**config.mk**
```make
export PLATFORM = asap7
export DESIGN_NAME = lsu
export DESIGN_NICKNAME = d
export VERILOG_FILES = /design/src/rtl/lsu.sv
export SDC_FILE = /design/constraint.sdc
export NUM_CORES = 1
export LEC_CHECK = 0
export BUFFER_PORTS_ARGS = -buffer_cell BUFx4_ASAP7_75t_R
export CAP_MARGIN = 30
export CORE_MARGIN = 1.5
export CORE_UTILIZATION = 50
export CORNER = TC
export DETAILED_ROUTE_END_ITERATION = 7
export PLACE_DENSITY = 0.81
export RECOVER_POWER = 25
export SLEW_MARGIN = 20
export SYNTH_ARGS = -nofsm -noshare
export SYNTH_HDL_FRONTEND = slang
export SYNTH_SLANG_ARGS = --single-unit
```
**constraint.sdc**
```tcl
# times in ps, capacitances in fF
create_clock -name i_clk -period 320 [get_ports i_clk]
set_input_delay 48 -clock i_clk [delete_from_list [all_inputs] [get_ports i_clk]]
set_output_delay 48 -clock i_clk [all_outputs]
set_load 1 [all_outputs]
```
**src/rtl/lsu.sv**
```systemverilog
// RV32I load/store unit: single-outstanding req/gnt/rvalid memory port, lane steering and load extension.
// Optional build macro LSU_MISALIGN_CHECK_EN rejects misaligned H/W accesses instead of forcing alignment.
module lsu #(
  parameter int unsigned ADDR_W = 32
) (
  input  logic              i_clk,
  input  logic              i_rst_n,
  input  logic              i_req,
  output logic              o_ready,
  input  logic              i_we,
  input  logic [2:0]        i_funct3,
  input  logic [ADDR_W-1:0] i_addr,
  input  logic [31:0]       i_wdata,
  output logic              o_mem_req,
  output logic              o_mem_we,
  output logic [ADDR_W-1:0] o_mem_addr,
  output logic [3:0]        o_mem_be,
  output logic [31:0]       o_mem_wdata,
  input  logic              i_mem_gnt,
  input  logic              i_mem_rvalid,
  input  logic [31:0]       i_mem_rdata,
  output logic              o_ld_valid,
  output logic [31:0]       o_ld_data,
  output logic              o_st_done,
  output logic              o_misaligned
);

  localparam int unsigned DATA_W = 32;
  localparam int unsigned BE_W   = DATA_W / 8;

  typedef enum logic [1:0] {
    S_IDLE = 2'd0,
    S_REQ  = 2'd1,
    S_WAIT = 2'd2
  } state_t;

  state_t state_q;
  state_t state_d;

  logic [2:0]        funct3_q;
  logic [1:0]        off_q;
  logic              reject;
  logic              accept;
  logic              done_st;
  logic              done_ld;
  logic [BE_W-1:0]   be_d;
  logic [DATA_W-1:0] wdata_d;
  logic [DATA_W-1:0] ld_d;
  logic [DATA_W-1:0] rdata_b;
  logic [DATA_W-1:0] rdata_h;
  logic              ld_sign;

`ifdef LSU_MISALIGN_CHECK_EN
  // Halfword on an odd byte, or word off a word boundary, never reaches memory.
  assign reject = ((i_funct3[1:0] == 2'b01) && i_addr[0]) ||
                  (i_funct3[1] && (i_addr[1:0] != 2'b00));
`else
  assign reject = 1'b0;
`endif

  assign accept = (state_q == S_IDLE) && i_req && !reject;

  // State register
  always_ff @(posedge i_clk or negedge i_rst_n) begin
    if (!i_rst_n) begin
      state_q <= S_IDLE;
    end else begin
      state_q <= state_d;
    end
  end

  // Next-state logic; a load granted with rvalid in the same cycle skips WAIT.
  always_comb begin
    state_d = state_q;
    unique case (state_q)
      S_IDLE: begin
        if (accept) state_d = S_REQ;
      end
      S_REQ: begin
        if (i_mem_gnt) begin
          if (o_mem_we || i_mem_rvalid) state_d = S_IDLE;
          else                          state_d = S_WAIT;
        end
      end
      S_WAIT: begin
        if (i_mem_rvalid) state_d = S_IDLE;
      end
      default: state_d = S_IDLE;
    endcase
  end

  // Output/datapath next values: lane steering on accept, extraction on completion.
  always_comb begin
    be_d    = 4'b1111;
    wdata_d = i_wdata;
    ld_d    = i_mem_rdata;
    done_st = 1'b0;
    done_ld = 1'b0;
    ld_sign = ~funct3_q[2];
    rdata_b = i_mem_rdata >> {off_q, 3'b000};
    rdata_h = i_mem_rdata >> {off_q[1], 4'b0000};

    unique case (i_funct3[1:0])
      2'b00: begin
        be_d    = 4'(4'b0001 << i_addr[1:0]);
        wdata_d = {4{i_wdata[7:0]}};
      end
      2'b01: begin
        be_d    = i_addr[1] ? 4'b1100 : 4'b0011;
        wdata_d = {2{i_wdata[15:0]}};
      end
      default: begin
        be_d    = 4'b1111;
        wdata_d = i_wdata;
      end
    endcase

    unique case (funct3_q[1:0])
      2'b00:   ld_d = {{24{ld_sign & rdata_b[7]}}, rdata_b[7:0]};
      2'b01:   ld_d = {{16{ld_sign & rdata_h[15]}}, rdata_h[15:0]};
      default: ld_d = i_mem_rdata;
    endcase

    if (state_q == S_REQ && i_mem_gnt) begin
      done_st = o_mem_we;
      done_ld = !o_mem_we && i_mem_rvalid;
    end else if (state_q == S_WAIT) begin
      done_ld = i_mem_rvalid;
    end
  end

  // Registered outputs and captured request fields.
  always_ff @(posedge i_clk or negedge i_rst_n) begin
    if (!i_rst_n) begin
      o_ready     <= 1'b1;
      o_mem_req   <= 1'b0;
      o_mem_we    <= 1'b0;
      o_mem_addr  <= '0;
      o_mem_be    <= '0;
      o_mem_wdata <= '0;
      o_ld_valid  <= 1'b0;
      o_ld_data   <= '0;
      o_st_done   <= 1'b0;
      funct3_q    <= '0;
      off_q       <= '0;
    end else begin
      o_ready    <= (state_d == S_IDLE);
      o_mem_req  <= (state_d == S_REQ);
      o_ld_valid <= done_ld;
      o_st_done  <= done_st;
      if (done_ld) o_ld_data <= ld_d;
      if (accept) begin
        o_mem_we    <= i_we;
        o_mem_addr  <= {i_addr[ADDR_W-1:2], 2'b00};
        o_mem_be    <= be_d;
        o_mem_wdata <= wdata_d;
        funct3_q    <= i_funct3;
        off_q       <= i_addr[1:0];
      end
    end
  end

`ifdef LSU_MISALIGN_CHECK_EN
  always_ff @(posedge i_clk or negedge i_rst_n) begin
    if (!i_rst_n) begin
      o_misaligned <= 1'b0;
    end else begin
      o_misaligned <= (state_q == S_IDLE) && i_req && reject;
    end
  end
`else
  assign o_misaligned = 1'b0;
`endif

endmodule

```
==> results of run 1 <==
## Yosys cell counts, drive strengths merged
master	instances
NAND2	18
AND4	3
INV	120
BUF	37
OR2	10
TIEHI	1
AO222	8
AO211	1
AOI21	8
AOI22	6
NOR2	14
OR3	34
AND2	71
DFFASRHQN	109
OA211	9
OA21	34
AND3	27
AO21	72
TIELO	1
OAI21	1
AO22	10
AO221	6
## layout make-up
class	instances	area, um2
timing repair buffer	225	22.8
multi-input combinational	332	32.3
clock inverter	4	0.671
inverter	120	5.29
tap	92	2.68
fill	908	46.9
tie	112	4.90
sequential	109	41.3
clock buffer	12	1.47
## cells in the final DEF, fill, tap and decap left out, types with 9 or more instances in the layout
master / instances
AND2x2_ASAP7_75t_R: 71
OR3x1_ASAP7_75t_R: 24
INVx1_ASAP7_75t_R: 118
OR3x2_ASAP7_75t_R: 10
OA21x2_ASAP7_75t_R: 34
BUFx4_ASAP7_75t_R: 215
OR2x2_ASAP7_75t_R: 10
NOR2x1_ASAP7_75t_R: 14
AO21x1_ASAP7_75t_R: 72
AND3x1_ASAP7_75t_R: 27
AO22x1_ASAP7_75t_R: 10
BUFx2_ASAP7_75t_R: 9
DFFASRHQNx1_ASAP7_75t_R: 109
OA211x2_ASAP7_75t_R: 9
NAND2x1_ASAP7_75t_R: 18
TIEHIx1_ASAP7_75t_R: 109
## how the worst max path moves through the flow
stage                           endpoint  slack, ps  depth (start not counted)
4_1_cts        o_ld_data[24]$_DFFE_PN0P_         28                          6
3_3_place_gp   o_ld_data[22]$_DFFE_PN0P_         41                          6
3_5_place_dp   o_ld_data[10]$_DFFE_PN0P_         33                          6
5_1_grt        o_ld_data[10]$_DFFE_PN0P_         15                          6
6_report       o_ld_data[27]$_DFFE_PN0P_         24                          6
2_1_floorplan  o_ld_data[25]$_DFFE_PN0P_         50                          7
## state kept, by name (all words and copies together) (netlist names), 2 cells and up
register and count:
funct3_q 3, o_mem_be 4, o_mem_addr 30, o_ld_data 32, o_mem_wdata 32, off_q 2
state_q 2
## per-stage QoR
stage / std cells / utilization, % / cell area (um2)
after floorplan: 710 / - / 86.5
after global placement: 984 / 68.8 / 109
after detailed placement: 984 / 68.8 / 109
after CTS: 1001 / 70.2 / 111
after global routing: 1006 / 70.4 / 111
final: 1006 / 70.4 / 111
## critical path, delay by kind of cell (launching register included)
kind | cells | cell delay [ps]
DFF | 1 | 83
and+or+nand+nor | 3 | 113
AOI/OAI and AO/OA | 1 | 16
buffers and inverters | 2 | 71
## cells by family (layout without fill, tap and decap cells)
family / Yosys count / after routing / synth area share, %
AND/OR/NAND/NOR: 177 / 177 / 19.2
other: 2 / 112 / 0.107
buffers and inverters: 157 / 361 / 9.87
AO/OA/AOI/OAI: 155 / 155 / 20.3
flip-flops: 109 / 109 / 50.6
## power breakdown
part           total [mW]  switching [mW]  internal, mW
Combinational       0.984           0.414         0.571
Sequential          0.716          0.0818         0.634
Clock               0.235           0.141        0.0941
## per-layer routing
layer | track usage, % | routed length (um) | vias to the layer above
M1 | - | - | 2434
M2 | 21.5 | 682 | 3489
M3 | 20.0 | 975 | 569
M4 | 5.16 | 320 | 116
M5 | 4.02 | 128 | 0
M6 | 0 | 0 | 0
M7 | 0 | 0 | -
==> results.txt, run 1 <==
----------------------------------------------------
[Status]
  Status ... finished, final reports clean

[Logic synthesis]
  Synthesized area per cell ... roughly 0.14 um2
  Leading post-synthesis cells by cell area ... DFFASRHQNx1_ASAP7_75t_R (51%), AO21x1_ASAP7_75t_R (7.7%), AND2x2_ASAP7_75t_R (7.6%)
  Proportion of synthesized chip area in sequential cells ... 50.6%
  Total number of yosys warnings ... 1
  Leading area contributor after synthesis ... DFFASRHQNx1_ASAP7_75t_R
  Synthesized instance count ... 600
  FF+latch count, synth ... 109
  Yosys cell types ... 27
  Post-Synthesis Cell Area ... 81.7 um2
  Share of Yosys cell area claimed by the top area cell type ... 50.6%

[Setup path]
  CP max-delay cell ... DFFASRHQNx1_ASAP7_75t_R
  Max FO, Critical Path ... 40
  Critical Path Source ... state_q[0]$_DFF_PN0_
  Critical path data arrival time ... ~360 ps
  Reg2reg start ... state_q[0]$_DFF_PN0_
  Setup crit end kind ... flop
  Sort of element at the start of the critical path ... flop
  Critical path's largest stage delay ... 83 ps
  Endpoint of the worst-slack reg-to-reg timing path ... o_ld_data[27]$_DFFE_PN0P_
  Cells along the critical path ... INVx3 -> AND4x1 -> OAI21x1 -> BUFx3 -> AND2x2 -> OR3x2
  Data required time of the worst path ... between 300 and 400 ps
  Worst setup path class ... flop to flop
  Cells on worst reg2reg path ... 6
  Setup slack of the worst register-to-register path ... 24 ps

[STA]
  Min Tclk post-route ... roughly 300 ps
  Total negative slack ... 0 ps
  Unrepaired setup endpoints after global routing ... false
  Hold slack ... between 6 and 7 ps
  Final worst path period share ... 92.5%
  Slew margin rel. ... 27.1%
  Actual slew at the worst max-slew pin ... 233 ps
  Max-slew violations ... 0
  Count of final setup violators ... 0
  Final worst-path setup slack ... 23.9 ps
  Layout Skew ... between 5 and 6 ps
  Achievable Freq ... around 3.4 GHz
  Final hold violation count ... 0

[Clock tree]
  Reg clk slew, reported paths ... 32 ps
  TritonCTS clock tree ... built
  Setup Buffers After CTS ... 0
  Clock Path Buffers ... 2
  Clock tree root buffer cell ... BUFx4_ASAP7_75t_R
  Number of CTS-inserted buffers ... 9
  Num Clock Sinks ... 109
  H-tree lvl count ... 3
  Hold buffer count at CTS ... 1
  Number of cells upsized or downsized after cts ... 0
  Clock network latency to the later pin of the worst-skew pair ... between 60 and 70 ps

[Route]
  DRC ... 0
  Starting DRC count in detailed routing ... 181
  DR vias/cell ... 6.57
  WL per Instance ... 2.09 um
  Number of nets still failing antenna checks after routing ... 0
  Wire length reported by the detailed router ... 2.11 mm
  Number of search-and-repair iterations in the first detailed-routing pass ... 4
  Via count of the routed design ... 6,608

[GRT]
  Global-route wire length before repair ... 3.26 mm
  Total gr overflow ... 0
  Vias in the first global route ... 6,296
  Gr usage total ... 10.3%
  Largest net degree at the start of global routing ... 82

[Power and ir drop]
  Largest vdd supply drop ... 4.38 mV
  Power Density ... roughly 17,000 mW/mm2
  Standby leakage power ... roughly 83 nW
  Power Total ... ~1.9 mW

[Floorplanning]
  Starting Density ... 51.6%
  IO Pins ... 211
  Die Span X ... 15.8 um
  Number of rows in the core area ... 46
  Area enclosed by the die boundary ... 249 um2
  Floorplan core area ... 158 um2
  Die Y-Extent ... 15.8 um

[Min path]
  Instance count along the most critical hold path ... 3
  Worst hold start ... i_mem_rdata[9]
  Type of the tightest min-delay check ... primary input to flop
  Hold Path End ... o_ld_data[9]$_DFFE_PN0P_

[Place]
  Post-detail-place hpwl ... 1.66 mm
  Worst setup timing slack at the placement stage ... 32.8 ps
  Number of buffers added on ports ... 207
  Final estimated routing congestion in global placement ... 0.586

[Final layout]
  Area added between synthesis and finish ... 36.3%
  Ant diodes ... 0
  Number of nets in the finished design ... 1,014
  Ratio of cells with drive above 1 in the final layout ... 42.3%

[Job]
  Maximum Capacitance Violations ... 0

----------------------------------------------------
No activity file was read; power rests on OpenSTA's default activity.
==> run 2, diff against run 1 <==
- ABC_AREA: unset -> 1
- PLACE_DENSITY: 0.81 -> 0.8
==> results.txt, run 2 <==
----------------------------------------------------
[Floorplanning]
  Die Span X ... 16.3 um (was 15.8 um)
  Number of rows in the core area ... 48 (was 46)
  Starting Density ... 51.6% (about the same)
  Die Y-Extent ... 16.3 um (was 15.8 um)
  Floorplan core area ... 172 um2 (was 158 um2)
  IO Pins ... 211 (unchanged)
  Area enclosed by the die boundary ... 267 um2 (was 249 um2)

[Setup path]
  Endpoint of the worst-slack reg-to-reg timing path ... o_ld_data[27]$_DFFE_PN0P_ (unchanged)
  Critical Path Source ... off_q[1]$_DFFE_PN0P_ (was state_q[0]$_DFF_PN0_)
  Critical path data arrival time ... 353 ps (was 361 ps)
  Sort of element at the start of the critical path ... flop (unchanged)
  Max FO, Critical Path ... 16 (was 40)
  Data required time of the worst path ... 381 ps (was 385 ps)
  Worst setup path class ... flop to flop (unchanged)
  Setup crit end kind ... flop (unchanged)
  Reg2reg start ... off_q[1]$_DFFE_PN0P_ (was state_q[0]$_DFF_PN0_)
  Cells on worst reg2reg path ... 5 (was 6)
  Setup slack of the worst register-to-register path ... 28 ps (was 24 ps)

[Route]
  WL per Instance ... 1.98 um (was 2.09 um)
  Number of nets still failing antenna checks after routing ... 0 (unchanged)
  DRC ... 0 (unchanged)
  Wire length reported by the detailed router ... 2.22 mm (was 2.11 mm)
  Number of search-and-repair iterations in the first detailed-routing pass ... 4 (unchanged)
  DR vias/cell ... 6.25 (was 6.57)
  Starting DRC count in detailed routing ... 128 (was 181)
  Via count of the routed design ... 7,016 (was 6,608)

[STA]
  Layout Skew ... 5.78 ps (was 5.22 ps)
  Count of final setup violators ... 0 (unchanged)
  Actual slew at the worst max-slew pin ... 225 ps (was 233 ps)
  Final worst path period share ... 91.1% (was 92.5%)
  Max-slew violations ... 0 (unchanged)
  Slew margin rel. ... 29.6% (was 27.1%)
  Unrepaired setup endpoints after global routing ... false (unchanged)
  Min Tclk post-route ... 292 ps (was 296 ps)
  Final worst-path setup slack ... 28.3 ps (was 23.9 ps)
  Total negative slack ... 0 ps (unchanged)
  Final hold violation count ... 0 (unchanged)
  Achievable Freq ... 3.43 GHz (was 3.38 GHz)

[Place]
  Post-place instance area ... 117 um2 (was 109 um2)
  Worst setup timing slack at the placement stage ... 32.1 ps (was 32.8 ps)
  Total instance count after detailed placement ... 1,059 (was 984)
  Number of buffers added on ports ... 207 (unchanged)
  Final estimated routing congestion in global placement ... 0.571 (was 0.586)
  Post-detail-place hpwl ... 1.72 mm (was 1.66 mm)

[Logic synthesis]
  Leading area contributor after synthesis ... DFFASRHQNx1_ASAP7_75t_R (unchanged)
  Share of Yosys cell area claimed by the top area cell type ... 46.5% (was 50.6%)
  Post-Synthesis Cell Area ... 88.9 um2 (was 81.7 um2)
  Synthesized area per cell ... 0.133 um2 (was 0.136 um2)
  Post-synth top flop ... DFFASRHQNx1_ASAP7_75t_R (unchanged)
  FF+latch count, synth ... 109 (unchanged)
  Proportion of synthesized chip area in sequential cells ... 46.5% (was 50.6%)
  Leading post-synthesis cells by cell area ... DFFASRHQNx1_ASAP7_75t_R (46%), AOI21x1_ASAP7_75t_R (8.7%), NOR2x1_ASAP7_75t_R (8.4%) (was DFFASRHQNx1_ASAP7_75t_R (51%), AO21x1_ASAP7_75t_R (7.7%), AND2x2_ASAP7_75t_R (7.6%))
  Proportion of register bits with asynchronous set or reset after synthesis ... 100% (unchanged)
  Total number of yosys warnings ... 1 (unchanged)
  Most used standard cell by instance count after synthesis ... INVx1_ASAP7_75t_R (unchanged)
  Synthesized instance count ... 668 (was 600)
  Top cells by count, synth ... INVx1_ASAP7_75t_R (129), DFFASRHQNx1_ASAP7_75t_R (109), NOR2x1_ASAP7_75t_R (85), AOI21x1_ASAP7_75t_R (66), NAND2x1_ASAP7_75t_R (62) (was INVx1_ASAP7_75t_R (118), DFFASRHQNx1_ASAP7_75t_R (109), AO21x1_ASAP7_75t_R (72), AND2x2_ASAP7_75t_R (71), BUFx2_ASAP7_75t_R (36))
  Yosys cell types ... 22 (was 27)

[Min path]
  Worst hold start ... i_wdata[28] (was i_mem_rdata[9])
  Instance count along the most critical hold path ... 3 (unchanged)
  Type of the tightest min-delay check ... primary input to flop (unchanged)
  Hold Path End ... o_mem_wdata[28]$_DFFE_PN0P_ (was o_ld_data[9]$_DFFE_PN0P_)

[Clock tree]
  Clock Path Buffers ... 2 (unchanged)
  Clock tree root buffer cell ... BUFx4_ASAP7_75t_R (unchanged)
  Reg clk slew, reported paths ... 34 ps (was 32 ps)
  Num Clock Sinks ... 109 (unchanged)
  Setup Buffers After CTS ... 0 (unchanged)
  H-tree lvl count ... 3 (unchanged)
  Clock network latency to the later pin of the worst-skew pair ... 69 ps (was 68 ps)
  Number of CTS-inserted buffers ... 9 (unchanged)
  TritonCTS clock tree ... built (unchanged)

[Final layout]
  Footprint of the multi-input gates ... 38.6 um2 (was 32.3 um2)
  Registers with the highest flip-flop counts ... o_ld_data x32, o_mem_wdata x32, o_mem_addr x30 (unchanged)
  Area added between synthesis and finish ... 37.3% (was 36.3%)
  Number of nets in the finished design ... 1,127 (was 1,014)
  Number of fillers in the final layout ... 913 (was 908)
  Design area ... 122 um2 (was 111 um2)
  Ratio of cells with drive above 1 in the final layout ... 32.6% (was 42.3%)
  Seq. cell area ... 41.3 um2 (unchanged)
  Ant diodes ... 0 (unchanged)
  Count of placed standard cells in the final layout, fillers left out ... 1,123 (was 1,006)
  Top library cells by usage in the layout, fill and taps aside ... BUFx4_ASAP7_75t_R (215), INVx1_ASAP7_75t_R (129), DFFASRHQNx1_ASAP7_75t_R (109), TIEHIx1_ASAP7_75t_R (109), NOR2x1_ASAP7_75t_R (85) (was BUFx4_ASAP7_75t_R (215), INVx1_ASAP7_75t_R (118), DFFASRHQNx1_ASAP7_75t_R (109), TIEHIx1_ASAP7_75t_R (109), AO21x1_ASAP7_75t_R (72))
  Most common cell after layout, fill and taps aside ... BUFx4_ASAP7_75t_R (unchanged)

[Power and ir drop]
  Power Density ... 17,500 mW/mm2 (was 17,400 mW/mm2)
  Standby leakage power ... 84.7 nW (was 82.6 nW)
  Power Total ... 2.13 mW (was 1.94 mW)
  Largest vdd supply drop ... 5.12 mV (was 4.38 mV)

[GRT]
  Gr usage total ... 9.93% (was 10.3%)
  Vias in the first global route ... 6,345 (was 6,296)
  Largest net degree at the start of global routing ... 59 (was 82)
  Total gr overflow ... 0 (unchanged)
  Global-route wire length before repair ... 3.37 mm (was 3.26 mm)

[Job]
  Maximum Capacitance Violations ... 0 (unchanged)

[Status]
  Status ... finished, final reports clean (unchanged)

----------------------------------------------------
==> run 2: cell count changes after synthesis, sizes merged, moves of 13 or more <==
cell,delta
AOI22,+13
OR3,-32
OA21,-23
AND2,-41
AOI21,+58
NAND2,+46
AO21,-14
NOR2,+71
OAI21,+32
AND3,-18
==> run 2: logic make-up after synthesis <==
logic type,share of synthesized area [%]
AO/OA/AOI/OAI,23.1
buffers and inverters,9.94
flip-flops,46.5
other,0.0984
AND/OR/NAND/NOR,20.4
==> run 2: how the worst max path moves through the flow <==
| stage | to | slack [ps] | cells after the start |
|---|---|---|---|
| 2_1_floorplan | o_ld_data[21]$_DFFE_PN0P_ | 69 | 7 |
| 3_3_place_gp | o_ld_data[28]$_DFFE_PN0P_ | 34 | 5 |
| 3_5_place_dp | o_ld_data[27]$_DFFE_PN0P_ | 32 | 5 |
| 4_1_cts | o_ld_data[27]$_DFFE_PN0P_ | 27 | 5 |
| 5_1_grt | o_ld_data[28]$_DFFE_PN0P_ | 16 | 5 |
| 6_report | o_ld_data[27]$_DFFE_PN0P_ | 28 | 5 |
==> run 2: what timing repair did <==
item	4_1_cts	5_1_grt
gates resized for setup	0	0
hold buffers	9	39
endpoints found under the hold margin	14	39
==> run 2: final cells by class <==
| type | instances | area share, % |
|---|---|---|
| well taps | 96 | 2.29 |
| repair buffers | 274 | 21.7 |
| tie cells | 112 | 4.01 |
| flip-flops and latches | 109 | 33.9 |
| clock buffers | 10 | 0.920 |
| clock inverters | 6 | 0.872 |
| multi-input cells | 386 | 31.6 |
| inverters | 130 | 4.67 |
==> run 2: power by group <==
group / total (mW) / internal, mW / leakage, nW / switching [mW]
sequential: 0.775 / 0.652 / 19.1 / 0.123
combinational: 1.13 / 0.570 / 63.3 / 0.562
clock: 0.225 / 0.0772 / 2.19 / 0.148
==> run 2: metal layers <==
layer  GRT usage (%)  vias up  wire length (um)
M7                 0        -                 0
M6                 0        0                 0
M5              4.09        0               140
M4              5.36      127               298
M3              18.2      526              1020
M2              21.4     3708               760
M1                 -     2655                 -
==> run 2: critical path, stage by stage, from the launching register on <==
cell and delay (ps):
DFFASRHQNx1_ASAP7_75t_R 103, NAND2x1_ASAP7_75t_R 29, OA21x2_ASAP7_75t_R 29, NOR2x1_ASAP7_75t_R 13, OAI21x1_ASAP7_75t_R 82, AOI21x1_ASAP7_75t_R 23
==> run 2: through the flow <==
stage	hold WS, ps	util, %
after floorplan	21.3	-
after global placement	56.8	67.7
after detailed placement	57.4	67.7
after CTS	0.128	69.3
after global routing	0.0645	70.9
final	3.18	70.9
==> run 3, diff against run 2 <==
- CORE_ASPECT_RATIO: unset -> 0.75
- CTS_BUF_LIST: unset -> BUFx4_ASAP7_75t_R BUFx8_ASAP7_75t_R BUFx16f_ASAP7_75t_R
- SETUP_SLACK_MARGIN: unset -> 30.0
==> results.txt, run 3 (synthesis results as in run 2) <==
----------------------------------------------------
[Route]
  Via count of the routed design ... 6,917 (was 7,016)
  Number of nets still failing antenna checks after routing ... 0 (unchanged)
  Number of search-and-repair iterations in the first detailed-routing pass ... 4 (unchanged)
  Wire length reported by the detailed router ... 2.19 mm (was 2.22 mm)
  DR vias/cell ... 6.28 (was 6.25)
  DRC ... 0 (unchanged)
  Starting DRC count in detailed routing ... 175 (was 128)
  WL per Instance ... 1.98 um (about the same)

[Floorplanning]
  Die Span X ... 18.4 um (was 16.3 um)
  Area enclosed by the die boundary ... 268 um2 (was 267 um2)
  Floorplan core area ... 174 um2 (was 172 um2)
  Starting Density ... 51.1% (was 51.6%)
  IO Pins ... 211 (unchanged)
  Die Y-Extent ... 14.5 um (was 16.3 um)
  Number of rows in the core area ... 42 (was 48)

[GRT]
  Largest net degree at the start of global routing ... 56 (was 59)
  Global-route wire length before repair ... 3.36 mm (was 3.37 mm)
  Total gr overflow ... 0 (unchanged)
  Gr usage total ... 9.73% (was 9.93%)
  Vias in the first global route ... 6,355 (was 6,345)

[Final layout]
  Layout Utilization ... 69.5% (was 70.9%)
  Top library cells by usage in the layout, fill and taps aside ... BUFx4_ASAP7_75t_R (216), INVx1_ASAP7_75t_R (129), DFFASRHQNx1_ASAP7_75t_R (109), TIEHIx1_ASAP7_75t_R (109), NOR2x1_ASAP7_75t_R (85) (was BUFx4_ASAP7_75t_R (215), INVx1_ASAP7_75t_R (129), DFFASRHQNx1_ASAP7_75t_R (109), TIEHIx1_ASAP7_75t_R (109), NOR2x1_ASAP7_75t_R (85))
  Ant diodes ... 0 (unchanged)
  Area added between synthesis and finish ... 36.0% (was 37.3%)
  Ratio of cells with drive above 1 in the final layout ... 32.0% (was 32.6%)
  Registers with the highest flip-flop counts ... o_ld_data x32, o_mem_wdata x32, o_mem_addr x30 (unchanged)
  Most common cell after layout, fill and taps aside ... BUFx4_ASAP7_75t_R (unchanged)
  Number of fillers in the final layout ... 916 (was 913)
  Number of nets in the finished design ... 1,118 (was 1,127)

[Power and ir drop]
  Power Density ... 17,600 mW/mm2 (was 17,500 mW/mm2)
  Part of the total power dissipated in sequential elements ... 36.0% (was 36.3%)
  Sw Pwr ... 829 uW (was 833 uW)
  Combinational share of power ... 53.8% (was 53.1%)
  Largest vdd supply drop ... 9.33 mV (was 5.12 mV)
  Net Sw Frac ... 39.0% (was 39.1%)
  Cell internal pwr ... 1.30 mW (about the same)
  Standby leakage power ... 84.1 nW (was 84.7 nW)
  Clock network fraction of design power ... 10.2% (was 10.6%)

[Min path]
  Worst hold start ... i_wdata[26] (was i_wdata[28])
  Type of the tightest min-delay check ... primary input to flop (unchanged)
  Hold Path End ... o_mem_wdata[26]$_DFFE_PN0P_ (was o_mem_wdata[28]$_DFFE_PN0P_)
  Instance count along the most critical hold path ... 3 (unchanged)

[STA]
  Count of final setup violators ... 0 (unchanged)
  Layout Skew ... 5.40 ps (was 5.78 ps)
  Max-slew violations ... 0 (unchanged)
  Unrepaired setup endpoints after global routing ... false (unchanged)
  Achievable Freq ... 3.72 GHz (was 3.43 GHz)
  Actual slew at the worst max-slew pin ... 217 ps (was 225 ps)
  Slew margin rel. ... 32.2% (was 29.6%)
  Min Tclk post-route ... 269 ps (was 292 ps)
  Final hold violation count ... 0 (unchanged)
  Final worst path period share ... 84.1% (was 91.1%)
  Total negative slack ... 0 ps (unchanged)
  Hold slack ... 2.72 ps (was 3.18 ps)
  Final worst-path setup slack ... 50.9 ps (was 28.3 ps)

[Clock tree]
  Num Clock Sinks ... 109 (unchanged)
  H-tree lvl count ... 3 (unchanged)
  Clock tree root buffer cell ... BUFx4_ASAP7_75t_R (unchanged)
  Number of CTS-inserted buffers ... 9 (unchanged)
  Clock Path Buffers ... 2 (unchanged)
  Reg clk slew, reported paths ... 33 ps (was 34 ps)
  TritonCTS clock tree ... built (unchanged)
  Number of cells upsized or downsized after cts ... 0 (unchanged)
  Clock network latency to the later pin of the worst-skew pair ... 68 ps (was 69 ps)

[Status]
  Status ... finished, final reports clean (unchanged)

[Setup path]
  Cells on worst reg2reg path ... 5 (unchanged)
  Sort of element at the start of the critical path ... flop (unchanged)
  Setup slack of the worst register-to-register path ... 51 ps (was 28 ps)
  Max FO, Critical Path ... 55 (was 16)
  Critical path data arrival time ... 333 ps (was 353 ps)
  Endpoint of the worst-slack reg-to-reg timing path ... o_mem_addr[15]$_DFFE_PN0P_ (was o_ld_data[27]$_DFFE_PN0P_)
  Setup crit end kind ... flop (unchanged)
  Data required time of the worst path ... 384 ps (was 381 ps)
  Reg2reg start ... state_q[1]$_DFF_PN0_ (was off_q[1]$_DFFE_PN0P_)
  Worst setup path class ... flop to flop (unchanged)

[Place]
  Number of buffers added on ports ... 207 (unchanged)
  Worst setup timing slack at the placement stage ... 41.5 ps (was 32.1 ps)
  Post-detail-place hpwl ... 1.69 mm (was 1.72 mm)
  Final estimated routing congestion in global placement ... 0.542 (was 0.571)

[Job]
  Maximum Capacitance Violations ... 0 (unchanged)

----------------------------------------------------
-- run 3: cell types whose count changed in the layout (fill, tap and decap cells not counted) --
cell                      previous run  this run
CKINVDCx5p33_ASAP7_75t_R             1         0
BUFx6f_ASAP7_75t_R                   5         7
BUFx3_ASAP7_75t_R                   12         9
INVx8_ASAP7_75t_R                    0         1
BUFx10_ASAP7_75t_R                   1         0
BUFx2_ASAP7_75t_R                   51        43
BUFx4_ASAP7_75t_R                  215       216
-- run 3: final cells by class --
type                       count  area [um2]  share of cell area [%]
sequential                   109        41.3                    34.2
multi-input combinational    386        38.6                    32.0
timing repair buffer         265        26.0                    21.5
inverter                     130        5.70                    4.72
tie                          112        4.90                    4.05
tap                           84        2.45                    2.03
clock buffer                  10        1.02                   0.844
clock inverter                 6       0.889                   0.736
-- run 3: timing repair --
action | CTS | global route
setup buffers | 0 | 2
hold buffers | 19 | 21
hold endpoints to repair | 38 | 21
setup endpoints to repair | 0 | 16
-- run 3: critical path: stages, from the launching register on --
cell and delay (ps):
DFFASRHQNx1_ASAP7_75t_R 78, AND3x1_ASAP7_75t_R 39, BUFx6f_ASAP7_75t_R 35, BUFx6f_ASAP7_75t_R 52, NOR2x1_ASAP7_75t_R 24, AO21x1_ASAP7_75t_R 27
-- run 3: worst max path at each step --
stage / endpoint / startpoint / slack [ps] / cells after the start
CTS: o_ld_data[22]$_DFFE_PN0P_ / off_q[1]$_DFFE_PN0P_ / 37 / 5
finish: o_mem_addr[15]$_DFFE_PN0P_ / state_q[1]$_DFF_PN0_ / 51 / 5
global route: o_mem_addr[18]$_DFFE_PN0P_ / state_q[1]$_DFF_PN0_ / 40 / 5
floorplan: o_ld_data[21]$_DFFE_PN0P_ / off_q[0]$_DFFE_PN0P_ / 69 / 7
detailed placement: o_ld_data[25]$_DFFE_PN0P_ / off_q[1]$_DFFE_PN0P_ / 41 / 5
global placement: o_ld_data[30]$_DFFE_PN0P_ / off_q[1]$_DFFE_PN0P_ / 45 / 5
-- run 3: layer usage --
| layer | vias up | wire length [um] | part of all wire, % | GRT usage, % |
|---|---|---|---|---|
| M1 | 2637 | - | - | - |
| M2 | 3620 | 800 | 37 | 22.8 |
| M3 | 517 | 963 | 44 | 17.3 |
| M4 | 143 | 257 | 12 | 3.61 |
| M5 | 0 | 164 | 7.5 | 4.47 |
| M6 | 0 | 0 | 0 | 0 |
| M7 | - | 0 | 0 | 0 |
-- run 3: power by group through the flow --
| stage | Clock [mW] | Sequential [mW] | Combinational (mW) |
|---|---|---|---|
| 3_5_place_dp | 0 | 0.779 | 1.13 |
| 3_3_place_gp | 0 | 0.776 | 1.13 |
| 2_1_floorplan | 0 | 0.762 | 0.718 |
| 4_1_cts | 0.220 | 0.765 | 1.14 |
| 6_report | 0.216 | 0.765 | 1.14 |
| 5_1_grt | 0.230 | 0.777 | 1.21 |
-- run 3: per-stage QoR --
stage | power, mW | instance area [um2] | cells
after floorplan | 1.48 | 93.7 | 778
after global placement | 1.90 | 116 | 1044
after detailed placement | 1.91 | 116 | 1044
after CTS | 2.13 | 119 | 1079
after global routing | 2.22 | 121 | 1102
final | 2.12 | 121 | 1102
